[src/rtl/score_display_pkg.sv]
// Shared types and constants for the score display slice.
// Contents: seg_t (active-low {g,f,e,d,c,b,a}), digit_idx_t,
//           SEG_BLANK and SEG_DIGIT[0:9] decode constants, width localparams.
package score_display_pkg;

  localparam int unsigned NIBBLE_W = 4;
  localparam int unsigned DIGITS   = 4;
  localparam int unsigned BCD_W    = NIBBLE_W * DIGITS;
  localparam int unsigned SEG_W    = 7;

  typedef logic [SEG_W-1:0] seg_t;
  typedef logic [1:0]       digit_idx_t;

  localparam seg_t SEG_BLANK = 7'b1111111;

  // Active-low segment patterns for decimal digits 0..9.
  localparam seg_t SEG_DIGIT [0:9] = '{
    7'b1000000,  // 0
    7'b1111001,  // 1
    7'b0100100,  // 2
    7'b0110000,  // 3
    7'b0011001,  // 4
    7'b0010010,  // 5
    7'b0000010,  // 6
    7'b1111000,  // 7
    7'b0000000,  // 8
    7'b0010000   // 9
  };

endpackage

[src/rtl/bcd_to_seg.sv]
// Combinational BCD nibble to active-low seven-segment decode.
// Ports: nibble (4-bit BCD digit in), seg_c (segments out; 10..15 decode blank).
module bcd_to_seg
  import score_display_pkg::*;
(
  input  logic [NIBBLE_W-1:0] nibble,
  output seg_t                seg_c
);

  always_comb begin
    seg_c = SEG_BLANK;
    case (nibble)
      4'd0:    seg_c = SEG_DIGIT[0];
      4'd1:    seg_c = SEG_DIGIT[1];
      4'd2:    seg_c = SEG_DIGIT[2];
      4'd3:    seg_c = SEG_DIGIT[3];
      4'd4:    seg_c = SEG_DIGIT[4];
      4'd5:    seg_c = SEG_DIGIT[5];
      4'd6:    seg_c = SEG_DIGIT[6];
      4'd7:    seg_c = SEG_DIGIT[7];
      4'd8:    seg_c = SEG_DIGIT[8];
      4'd9:    seg_c = SEG_DIGIT[9];
      default: seg_c = SEG_BLANK;
    endcase
  end

endmodule

[src/rtl/score_display.sv]
// Four-digit multiplexed common-anode display driver for the packed-BCD score,
// with leading-zero blanking, a high-score register updated at game over,
// current/high score select and blinking while game_over is high.
// Ports: clk, reset (sync, active high), score[15:0] BCD, game_over, show_high,
//        an[3:0] anodes (active low, an[0]=ones), seg[6:0] {g..a} active low,
//        dp active low, high_score[15:0] BCD best score since reset.
module score_display
  import score_display_pkg::*;
#(
  parameter int unsigned REFRESH_DIV = 100000,
  parameter int unsigned BLINK_DIV   = 50000000
) (
  input  logic             clk,
  input  logic             reset,
  input  logic [BCD_W-1:0] score,
  input  logic             game_over,
  input  logic             show_high,
  output logic [DIGITS-1:0] an,
  output seg_t             seg,
  output logic             dp,
  output logic [BCD_W-1:0] high_score
);

  localparam int unsigned REF_W = (REFRESH_DIV > 1) ? $clog2(REFRESH_DIV) : 1;
  localparam int unsigned BLK_W = (BLINK_DIV > 1) ? $clog2(BLINK_DIV) : 1;
  localparam logic [REF_W-1:0] REF_MAX = REF_W'(REFRESH_DIV - 1);
  localparam logic [BLK_W-1:0] BLK_MAX = BLK_W'(BLINK_DIV - 1);

  logic [REF_W-1:0]  ref_cnt_q, ref_cnt_d;
  digit_idx_t        idx_q, idx_d;
  logic [BLK_W-1:0]  blink_cnt_q, blink_cnt_d;
  logic              phase_off_q, phase_off_d;
  logic              prev_go_q, prev_go_d;
  logic [BCD_W-1:0]  hs_q, hs_d;
  logic [DIGITS-1:0] an_q, an_d;
  seg_t              seg_q, seg_d;
  logic              dp_q, dp_d;

  logic [BCD_W-1:0]    disp_c;
  logic [NIBBLE_W-1:0] nibble_c;
  logic                blank_digit_c;
  logic                lit_c;
  seg_t                seg_dec_c;

  // Value being shown and the nibble/blanking for the active digit.
  always_comb begin
    disp_c        = show_high ? hs_q : score;
    nibble_c      = disp_c[3:0];
    blank_digit_c = 1'b0;
    case (idx_q)
      2'd0: begin
        nibble_c      = disp_c[3:0];
        blank_digit_c = 1'b0;
      end
      2'd1: begin
        nibble_c      = disp_c[7:4];
        blank_digit_c = (disp_c[15:4] == 12'h000);
      end
      2'd2: begin
        nibble_c      = disp_c[11:8];
        blank_digit_c = (disp_c[15:8] == 8'h00);
      end
      default: begin
        nibble_c      = disp_c[15:12];
        blank_digit_c = (disp_c[15:12] == 4'h0);
      end
    endcase
    // Blink-off only applies while game_over is still high, so dropping it
    // relights the display on the very next registered output.
    lit_c = ~blank_digit_c & ~(game_over & phase_off_q);
  end

  bcd_to_seg u_bcd_to_seg (
    .nibble (nibble_c),
    .seg_c  (seg_dec_c)
  );

  // Next-state for scan, blink, high score and registered pin outputs.
  always_comb begin
    ref_cnt_d   = ref_cnt_q + REF_W'(1);
    idx_d       = idx_q;
    blink_cnt_d = '0;
    phase_off_d = 1'b0;
    prev_go_d   = game_over;
    hs_d        = hs_q;
    an_d        = 4'b1111;
    seg_d       = SEG_BLANK;
    dp_d        = 1'b1;

    if (ref_cnt_q == REF_MAX) begin
      ref_cnt_d = '0;
      idx_d     = idx_q + digit_idx_t'(1);
    end

    if (game_over) begin
      blink_cnt_d = blink_cnt_q + BLK_W'(1);
      phase_off_d = phase_off_q;
      if (blink_cnt_q == BLK_MAX) begin
        blink_cnt_d = '0;
        phase_off_d = ~phase_off_q;
      end
    end

    // Packed BCD orders the same as binary, so a plain compare suffices.
    if (game_over && !prev_go_q && (score > hs_q)) begin
      hs_d = score;
    end

    if (lit_c) begin
      an_d  = ~(4'b0001 << idx_q);
      seg_d = seg_dec_c;
      dp_d  = ~(show_high && (idx_q == 2'd3));
    end
  end

  always_ff @(posedge clk) begin
    if (reset) begin
      ref_cnt_q   <= '0;
      idx_q       <= '0;
      blink_cnt_q <= '0;
      phase_off_q <= 1'b0;
      prev_go_q   <= 1'b0;
      hs_q        <= '0;
      an_q        <= 4'b1111;
      seg_q       <= SEG_BLANK;
      dp_q        <= 1'b1;
    end else begin
      ref_cnt_q   <= ref_cnt_d;
      idx_q       <= idx_d;
      blink_cnt_q <= blink_cnt_d;
      phase_off_q <= phase_off_d;
      prev_go_q   <= prev_go_d;
      hs_q        <= hs_d;
      an_q        <= an_d;
      seg_q       <= seg_d;
      dp_q        <= dp_d;
    end
  end

  assign an         = an_q;
  assign seg        = seg_q;
  assign dp         = dp_q;
  assign high_score = hs_q;

endmodule

[config.mk]
export PLATFORM = asap7
export DESIGN_NAME = score_display
export DESIGN_NICKNAME = d
export VERILOG_FILES = /design/src/rtl/score_display_pkg.sv /design/src/rtl/bcd_to_seg.sv /design/src/rtl/score_display.sv
export SDC_FILE = /design/constraint.sdc
export NUM_CORES = 1
export LEC_CHECK = 0
export ABC_CLOCK_PERIOD_IN_PS = 410
export BUFFER_PORTS_ARGS = -buffer_cell BUFx4_ASAP7_75t_R
export CELL_PAD_IN_SITES_DETAIL_PLACEMENT = 0
export CELL_PAD_IN_SITES_GLOBAL_PLACEMENT = 1
export CORE_MARGIN = 2.5
export CORE_UTILIZATION = 47
export CORNER = TC
export DETAILED_ROUTE_END_ITERATION = 10
export GPL_ROUTABILITY_DRIVEN = 0
export PLACE_DENSITY_LB_ADDON = 0.1
export SETUP_SLACK_MARGIN = 5.0
export SLEW_MARGIN = 0
export SYNTH_ARGS = -nofsm -noshare
export SYNTH_HDL_FRONTEND = slang
export SYNTH_SLANG_ARGS = --single-unit
export TNS_END_PERCENT = 5
[constraint.sdc]
# times in ps, capacitances in fF
create_clock -name clk -period 410 [get_ports clk]
set_input_delay 102.5 -clock clk [delete_from_list [all_inputs] [get_ports clk]]
set_output_delay 102.5 -clock clk [all_outputs]
set_load 1 [all_outputs]
==> impl_results.md, run 1 <==
* Status: finished clean
* Detailed Route Iter0 Violations at 92
* Core area at 121 µm²
* HP Class: input pin to register
* Data arrival, critical path at 406 ps
* Worst Tran Pin Value at approximately 100 ps
* VDD IR max at 4.04 mV
* I/O pin total at 48
* Die area at 264 µm²
* Top Family by Delay on Critical Path: simple AND/OR/NAND/NOR gates
* Final Routed Wirelength at between 1 and 1.5 mm
* Primary FF master, synth: DFFHQNx1
* H-tree depth at 3
* Max_cap viols at 0
* Vias per std cell at 7.05
* 1st-pass router iterations at 4
* Clock-pin transition on the worst setup and hold timing paths at 22 ps
* Starting Density at 0.494
* Routed wl M4 at 83 µm
* Cell area after synthesis at slightly below 60 µm²
* Placement Cell Area at 66.1 µm²
* Drt wl/cell at 2.04 µm
* Port-buffer cells at 47
* Fin crit share at 0.866
* Post-synth ARST share at 0
* Row count at 40
* CP cell instances: OR5x1 > OR5x1 > OR3x1 > OR3x1 > XNOR2x2 > AND2x2
* Die Width at 16.3 µm
* HPWL after detailed placement at 931 µm
* Crit path required time at 461 ps
* Gr usage total at 0.0553
* Skew-Pair Late Insertion Delay at about 63 ps
* Remaining antenna violation count after routing at 0
* Wire length on M2 at 484 µm
* Syn avg cell area at 0.130 µm²
* #FFs+latches synth at 75
* Final hold viol count at 0
* Crit path max fanout at 7
* Final Cell Area at 67.7 µm²
* Slew HR at 0.688
* Yosys warnings at 1
* First-pass GRT wire length at 1.91 mm
* Slowest stage delay, CP at roughly 74 ps
* Post_cts resized at 0
* Register area at 21.9 µm²
* WS Path Type: register to register
* CP max stage cell: OR5x1
* Vias after detailed routing at 4154
* Vias in the first global route at just under 4000
* Post-CTS setup buffer count at 0
* Remaining Overflow, GRT at 0
* CTS sink cnt at 75
* Buffer type at the clock tree root: BUFx4
* Final setup fails at 0
* CTS Buffer Depth at 2
* Post-route setup TNS at 0 ps
* Die height at about 16 µm
* Final setup skew at roughly 3.9 ps
* Fin util at 0.561
* Largest net degree at the start of global routing at 25
* Layout cell share with drive strength beyond 1 at 0.395
* RSZ-0062 raised after global routing: false
* Bufs and invs on worst path at 0
* Synth Instances at 458
* Nets at 524
* Multi-input gate area at 34.3 µm²
* DRC Markers at 0
* Inserted Clock Buffers at 9
* Synth unique cells at 32
* TritonCTS clock tree: built
* Wire length on M3 at 591 µm
* Post-cts hold buffer count at 0
* CP Capture Type: register
* Max Slew Vio Count at 0
* Pwr per Cell Area at 7320 nW/µm²
* Syn nets at ~480
* Sequential-to-total area share from yosys stat at 0.367
* Final min period at between 300 and 400 ps
* Area Growth Syn to Fin at 13.6%
* Fill count at 651
* Crit start category: register
* Max Fclk at 2820 MHz
* Antenna diode count at 0
* Leak at 60.5 nW
-- synthesized netlist by cell type (2+ instances only) --
master / n / share of area
AO21x1: 27 / 0.040
BUFx3: 4 / 0.0059
XNOR2x2: 15 / 0.040
XOR2x2: 14 / 0.038
AND2x2: 25 / 0.037
OAI21x1: 20 / 0.039
DFFHQNx1: 75 / 0.37
NOR3x1: 4 / 0.011
AOI211x1: 3 / 0.0088
NAND3x1: 2 / 0.0054
NOR2x1: 10 / 0.015
OR3x1: 28 / 0.041
NAND2x1: 21 / 0.031
AOI21x1: 2 / 0.0039
AND3x1: 30 / 0.044
INVx1: 42 / 0.031
OR5x1: 9 / 0.018
BUFx2: 17 / 0.021
AND4x1: 12 / 0.021
OA21x2: 9 / 0.015
AO22x1: 5 / 0.011
OR2x2: 26 / 0.038
AO221x1: 3 / 0.0073
OR4x1: 10 / 0.017
OA211x2: 36 / 0.070
AOI22x1: 3 / 0.0073
-- where the power goes --
group	internal (mW)	leakage [nW]	switching, mW	total, mW
logic	0.0674	42.1	0.0507	0.118
clock network	0.0645	1.87	0.0732	0.138
registers	0.229	16.6	0.0105	0.240
total	0.361	60.5	0.134	0.496
-- logic make-up after synthesis --
group | synth area share
fa+ha+maj | 0.00220
simple gates | 0.281
buf+inv | 0.0575
flops | 0.367
xor+xnor | 0.0810
compound gates | 0.211
-- worst paths after layout --
check / depth (start not counted) / from / to / slack, ps
hold / removal: 2 / reset / idx_q[1] / 60
setup reg to reg: 6 / blink_cnt_q[0] / blink_cnt_q[25] / 55
hold reg to reg: 2 / ref_cnt_q[4] / ref_cnt_q[4] / 67
setup / recovery: 6 / blink_cnt_q[0] / blink_cnt_q[25] / 55
-- state kept, by name, summed over array words and instances, names as in the netlist --
register     flops
dp               1
prev_go_q        1
idx_q            2
an               4
phase_off_q      1
blink_cnt_q     26
ref_cnt_q       17
high_score      16
seg              7
-- placed cells by master (no fill, tap or decap), types with 4 or more instances in the layout --
cell	instances
NOR3x1	4
AO21x1	27
AND4x1	12
AND2x2	25
NOR2x1	10
AO22x1	5
OR4x1	10
OR2x2	26
AND3x1	30
XNOR2x2	15
NAND2x1	21
DFFHQNx1	75
OR3x1	28
OA21x2	9
BUFx2	4
OR5x1	9
BUFx4	56
OAI21x1	20
BUFx3	6
OA211x2	36
INVx1	42
XOR2x2	14
-- per-layer routing --
metal,global-route usage,vias up,part of all wire
M1,-,1710,-
M2,0.121,2239,0.40
M3,0.112,172,0.49
M4,0.0164,33,0.069
M5,0.0192,0,0.033
M6,0,0,0
M7,0,-,0
-- per-stage QoR --
step	cells	hold WS [ps]	power (mW)	worst slack (ps)
2_1_floorplan	458	63.2	0.334	15.7
3_3_place_gp	573	66.0	0.367	10.5
3_5_place_dp	573	65.7	0.368	6.98
4_1_cts	589	57.2	0.499	54.1
5_1_grt	589	55.6	0.512	44.2
6_report	589	60.2	0.496	55.0
-- final cells by class --
cell class / instances / area share
multi-input combinational: 320 / 0.507
sequential: 75 / 0.323
timing repair buffer: 56 / 0.0851
tap: 80 / 0.0345
inverter: 42 / 0.0271
clock buffer: 15 / 0.0226
clock inverter: 1 / 0.00108
No activity file was read; power rests on OpenSTA's default activity.
==> inputs of run 2 (changes only) <==
- PLACE_DENSITY: default -> 0.86
- PLACE_DENSITY_LB_ADDON: 0.1 -> default
==> run 2 against run 1 <==
Net effect:
- setup slack lost 16 ps
- highest routed layer unchanged
- largest cell class unchanged
- fmax shrank 4.3%
- clock skew increased by 1.3 ps
- die area unchanged
==> impl_results.md, run 2 (synthesized netlist as in run 1, its figures left out) <==
* Status: finished clean (unchanged)
* Vias in the first global route at 3761 (was 3907)
* CP Launch Point: blink_cnt_q[0] (unchanged)
* Row count at 40 (unchanged)
* Crit start category: register (unchanged)
* Remaining Overflow, GRT at 0 (unchanged)
* Layout cell share with drive strength beyond 1 at 0.394 (was 0.395)
* Fill count at 627 (was 651)
* Hold_sp: reset (unchanged)
* Max_cap viols at 0 (unchanged)
* Detailed Route Iter0 Violations at 137 (was 92)
* Post-cts hold buffer count at 0 (unchanged)
* Inserted Clock Buffers at 9 (unchanged)
* Largest net degree at the start of global routing at 25 (unchanged)
* Vias per std cell at 7.21 (was 7.05)
* Pwr per Cell Area at 7770 nW/µm² (was 7320 nW/µm²)
* Post-CTS setup buffer count at 0 (unchanged)
* 1st-pass router iterations at 3 (was 4)
* Slew HR at 0.691 (was 0.688)
* Routed wl M4 at 96 µm (was 83 µm)
* Most frequent cells in the layout: DFFHQNx1 (75), BUFx4 (56), INVx1 (42), OA211x2 (36), AND3x1 (30) (unchanged)
* Die area at 264 µm² (unchanged)
* Wire length on M2 at 479 µm (was 484 µm)
* CP Capture Type: register (unchanged)
* Max Fclk at 2690 MHz (was 2820 MHz)
* Worst Tran Pin Value at 98.8 ps (was 99.7 ps)
* Area Growth Syn to Fin at 14.9% (was 13.6%)
* WS Path Type: register to register (unchanged)
* Max Slew Vio Count at 0 (unchanged)
* Fin util at 0.567 (was 0.561)
* CTS Buffer Depth at 2 (unchanged)
* Data arrival, critical path at 424 ps (was 406 ps)
* Most flop-heavy register: blink_cnt_q (unchanged)
* HP Class: input pin to register (unchanged)
* Max reg flops at 26 (unchanged)
* First-pass GRT wire length at 1.83 mm (was 1.91 mm)
* Gr usage total at 0.0526 (was 0.0553)
* Final min period at 371 ps (was 355 ps)
* H-tree depth at 3 (unchanged)
* Final setup fails at 0 (unchanged)
* CTS sink cnt at 75 (unchanged)
* DRC Markers at 0 (unchanged)
* Die Width at 16.3 µm (unchanged)
* Die height at 16.3 µm (unchanged)
* HPWL after detailed placement at 888 µm (was 931 µm)
* Reg-to-Reg Start: blink_cnt_q[0] (unchanged)
* I/O pin total at 48 (unchanged)
* Fin crit share at 0.905 (was 0.866)
* Final setup skew at 5.25 ps (was 3.93 ps)
* TritonCTS clock tree: built (unchanged)
* Drt wl/cell at 1.97 µm (was 2.04 µm)
* Leak at 61.0 nW (was 60.5 nW)
* VDD IR max at 4.02 mV (was 4.04 mV)
* Final Routed Wirelength at 1.16 mm (was 1.20 mm)
* Starting Density at 0.494 (unchanged)
* Nets at 523 (was 524)
* Buffer type at the clock tree root: BUFx4 (unchanged)
* Wire length on M3 at 538 µm (was 591 µm)
* RSZ-0062 raised after global routing: false (unchanged)
* Post_cts resized at 0 (unchanged)
* Core area at 121 µm² (unchanged)
* Commonest non-fill, non-tap cell in the layout: DFFHQNx1 (unchanged)
* Crit path required time at 463 ps (was 461 ps)
* Crit path max fanout at 9 (was 7)
* Post-route setup TNS at 0 ps (unchanged)
* Antenna diode count at 0 (unchanged)
* Port-buffer cells at 47 (unchanged)
* Skew-Pair Late Insertion Delay at 65 ps (was 63 ps)
* Clock-pin transition on the worst setup and hold timing paths at 27 ps (was 22 ps)
* Vias after detailed routing at 4237 (was 4154)
* Final hold viol count at 0 (unchanged)
* Remaining antenna violation count after routing at 0 (unchanged)
## run 2: changes by cell type in the layout (fill, tap and decap cells not counted), sizes merged
cell     delta
CKINVDC     +2
BUF         -4
INV         +1
## run 2: per-stage QoR
| stage | cell area (µm²) | instances | hold WS, ps | setup slack [ps] | total power [mW] |
|---|---|---|---|---|---|
| 6_report | 68.5 | 588 | 56.4 | 38.9 | 0.532 |
| 5_1_grt | 68.5 | 588 | 51.3 | 29.1 | 0.549 |
| 4_1_cts | 68.5 | 588 | 54.5 | 38.0 | 0.535 |
| 3_5_place_dp | 65.9 | 572 | 65.1 | 7.67 | 0.367 |
| 3_3_place_gp | 65.9 | 572 | 65.4 | 11.0 | 0.366 |
| 2_1_floorplan | 59.6 | 458 | 63.2 | 15.7 | 0.334 |
## run 2: critical path, stage by stage, from the launching register on
cell	delay (ps)
DFFHQNx1	69
OR5x1	62
OR5x1	74
OR3x1	62
OR3x1	42
XNOR2x2	30
AND2x2	19
## run 2: where the power goes
part	internal [mW]	total, mW	switching [mW]
clock	0.0901	0.174	0.0839
combinational	0.0673	0.118	0.0506
sequential	0.229	0.240	0.0106
## run 2: layer usage
layer,track usage,share of wire,vias to the layer above
M1,-,-,1707
M2,0.122,0.41,2279
M3,0.0975,0.46,208
M4,0.0176,0.083,43
M5,0.0202,0.040,0
M6,0,0,0
M7,0,0,-
## run 2: final timing paths
check	endpoint	slack, ps	depth (start not counted)
max	blink_cnt_q[25]	39	6
min	idx_q[1]	56	2
max reg2reg	blink_cnt_q[25]	39	6
min reg2reg	blink_cnt_q[4]	66	2
## run 2: layout make-up
cell class                 count  area (µm²)  share of cell area
timing repair buffer          55        5.55              0.0811
inverter                      42        1.84              0.0268
clock inverter                 4       0.816              0.0119
sequential                    75        21.9               0.319
tap                           80        2.33              0.0341
clock buffer                  12        1.76              0.0258
multi-input combinational    320        34.3               0.501
==> inputs of run 3 (changes only) <==
- CORE_MARGIN: 2.5 -> default
- SKIP_CTS_REPAIR_TIMING: default -> 1
==> run 3 against run 2 <==
Net effect:
- final cell count increased by 0.68%
- via count decreased by 1.9%
- combinational power about the same
- non-clock buffer count increased by 2
- global-route usage increased by 2.5 points
- sequential share of layout area increased by 0.27 points
- routed wire length decreased by 6.1%
- critical path type unchanged
- largest cell class unchanged
- highest routed layer unchanged
==> impl_results.md, run 3 (synthesized netlist as in run 1, its figures left out) <==
* Final setup fails at 0 (unchanged)
* Vias per std cell at 7.02 (was 7.21)
* Critical R2R Capture: blink_cnt_q[25] (unchanged)
* Layout cell share with drive strength beyond 1 at 0.396 (was 0.394)
* Die Width at 13.3 µm (was 16.3 µm)
* Power share of the combinational group at 0.233 (was 0.222)
* First-pass GRT wire length at 1.79 mm (was 1.83 mm)
* CP max stage cell: OR5x1 (unchanged)
* Final Cell Area at 67.9 µm² (was 68.5 µm²)
* Hold Slack at 59.0 ps (was 56.4 ps)
* Skew-Pair Late Insertion Delay at 64 ps (was 65 ps)
* HP Class: input pin to register (unchanged)
* Max reg flops at 26 (unchanged)
* Hold_sp: reset (unchanged)
* I/O pin total at 48 (unchanged)
* Antenna diode count at 0 (unchanged)
* VDD IR max at 4.60 mV (was 4.02 mV)
* Leak at 60.6 nW (was 61.0 nW)
* TritonCTS clock tree: built (unchanged)
* Gr usage total at 0.0772 (was 0.0526)
* CTS sink cnt at 75 (unchanged)
* WS Path Type: register to register (unchanged)
* H-tree depth at 3 (unchanged)
* Port-buffer cells at 47 (unchanged)
* Remaining antenna violation count after routing at 0 (unchanged)
* Buffer type at the clock tree root: BUFx4 (unchanged)
* Pwr per Cell Area at 7440 nW/µm² (was 7770 nW/µm²)
* Routed wl M4 at 84 µm (was 96 µm)
* CTS Buffer Depth at 2 (unchanged)
* Detailed Route Iter0 Violations at 142 (was 137)
* Clock power frac at 0.292 (was 0.327)
* Register share of total power at 0.475 (was 0.451)
* Slowest stage delay, CP at 76 ps (was 74 ps)
* Die height at 13.3 µm (was 16.3 µm)
* Switching share of power at 0.263 (was 0.273)
* Hold depth at 2 (unchanged)
* Wire length on M2 at 450 µm (was 479 µm)
* Max Fclk at 2660 MHz (was 2690 MHz)
* Setup slack, reg-to-reg at 35 ps (was 39 ps)
* Starting Density at 0.479 (was 0.494)
* Worst Tran Pin Value at 97.9 ps (was 98.8 ps)
* Power Total at 0.505 mW (was 0.532 mW)
* Final min period at 375 ps (was 371 ps)
* Status: finished clean (unchanged)
* Worst hold endpoint: idx_q[1] (unchanged)
* Crit path max fanout at 9 (unchanged)
* Post-route setup TNS at 0 ps (unchanged)
* Top Family by Delay on Critical Path: simple AND/OR/NAND/NOR gates (unchanged)
* Final setup skew at 4.17 ps (was 5.25 ps)
* Commonest non-fill, non-tap cell in the layout: DFFHQNx1 (unchanged)
* R2R depth at 6 (unchanged)
* Die area at 176 µm² (was 264 µm²)
* Data arrival, critical path at 427 ps (was 424 ps)
* Vias after detailed routing at 4158 (was 4237)
* Area Growth Syn to Fin at 13.9% (was 14.9%)
* Drt wl/cell at 1.84 µm (was 1.97 µm)
* Fin crit share at 0.915 (was 0.905)
* Final WS setup at 34.7 ps (was 38.9 ps)
* Max Slew Vio Count at 0 (unchanged)
* Max_cap viols at 0 (unchanged)
* CP cell instances: OR5x1 > OR5x1 > OR3x1 > OR3x1 > XNOR2x2 > AND2x2 (unchanged)
* Bufs and invs on worst path at 0 (unchanged)
* HPWL after detailed placement at 817 µm (was 888 µm)
* Nets at 525 (was 523)
* Row count at 41 (was 40)
* Int Pwr at 0.372 mW (was 0.387 mW)
* Vias in the first global route at 3872 (was 3761)
* Placement Cell Area at 66.1 µm² (was 65.9 µm²)
* Remaining Overflow, GRT at 0 (unchanged)
* Inserted Clock Buffers at 9 (unchanged)
* RSZ-0062 raised after global routing: false (unchanged)
* Crit path required time at 462 ps (was 463 ps)
* Most frequent cells in the layout: DFFHQNx1 (75), BUFx4 (56), INVx1 (42), OA211x2 (36), AND3x1 (30) (unchanged)
* Dpl ws at 7.71 ps (was 7.67 ps)
* Net Switching at 0.133 mW (was 0.145 mW)
* Crit start category: register (unchanged)
* Final Routed Wirelength at 1.09 mm (was 1.16 mm)
* CP Capture Type: register (unchanged)
* Slew HR at 0.694 (was 0.691)
* Final hold viol count at 0 (unchanged)
* Wire length on M3 at 519 µm (was 538 µm)
* Clock-pin transition on the worst setup and hold timing paths at 23 ps (was 27 ps)
* Core area at 124 µm² (was 121 µm²)
* Largest net degree at the start of global routing at 25 (unchanged)
* 1st-pass router iterations at 4 (was 3)
* Reg-to-Reg Start: blink_cnt_q[1] (was blink_cnt_q[0])
* DRC Markers at 0 (unchanged)
* Most flop-heavy register: blink_cnt_q (unchanged)
run 3: layout make-up:
type	count	area [µm²]
multi-input combinational	320	34.3
clock buffer	16	1.78
timing repair buffer	57	5.73
fill	631	56.4
inverter	42	1.84
tap	82	2.39
sequential	75	21.9
run 3: stage by stage:
| step | instances | util |
|---|---|---|
| after floorplan | 458 | - |
| final | 592 | 0.546 |
| after detailed placement | 576 | 0.532 |
| after CTS | 592 | 0.546 |
| after global placement | 576 | 0.532 |
| after global routing | 592 | 0.546 |
run 3: power by group through the flow:
| stage | Combinational [mW] | Clock, mW | Sequential (mW) |
|---|---|---|---|
| 6_report | 0.117 | 0.148 | 0.240 |
| 4_1_cts | 0.118 | 0.149 | 0.240 |
| 2_1_floorplan | 0.0861 | 0 | 0.248 |
| 3_5_place_dp | 0.117 | 0 | 0.249 |
| 3_3_place_gp | 0.116 | 0 | 0.249 |
| 5_1_grt | 0.123 | 0.157 | 0.241 |
run 3: metal layers:
| metal | GRT usage | up-vias | part of all wire |
|---|---|---|---|
| M6 | 0 | 0 | 0 |
| M3 | 0.146 | 217 | 0.48 |
| M7 | 0 | - | 0 |
| M5 | 0.0284 | 0 | 0.032 |
| M1 | - | 1711 | - |
| M2 | 0.182 | 2190 | 0.41 |
| M4 | 0.0229 | 40 | 0.077 |
run 3: worst max-delay path by stage:
stage,start,to,slack [ps],cells past startpoint
finish,blink_cnt_q[1],blink_cnt_q[25],35,6
global route,blink_cnt_q[1],blink_cnt_q[25],26,6
CTS,blink_cnt_q[1],blink_cnt_q[25],35,6
detailed placement,score[7],high_score[9],8,7
global placement,score[7],high_score[12],12,7
floorplan,score[6],high_score[10],16,8
run 3: worst register-to-register path, delay by kind of cell, from the launching register on:
kind          cells  stage delay, ps
simple gates      5             266
xor+xnor          1              31
flops             1              67
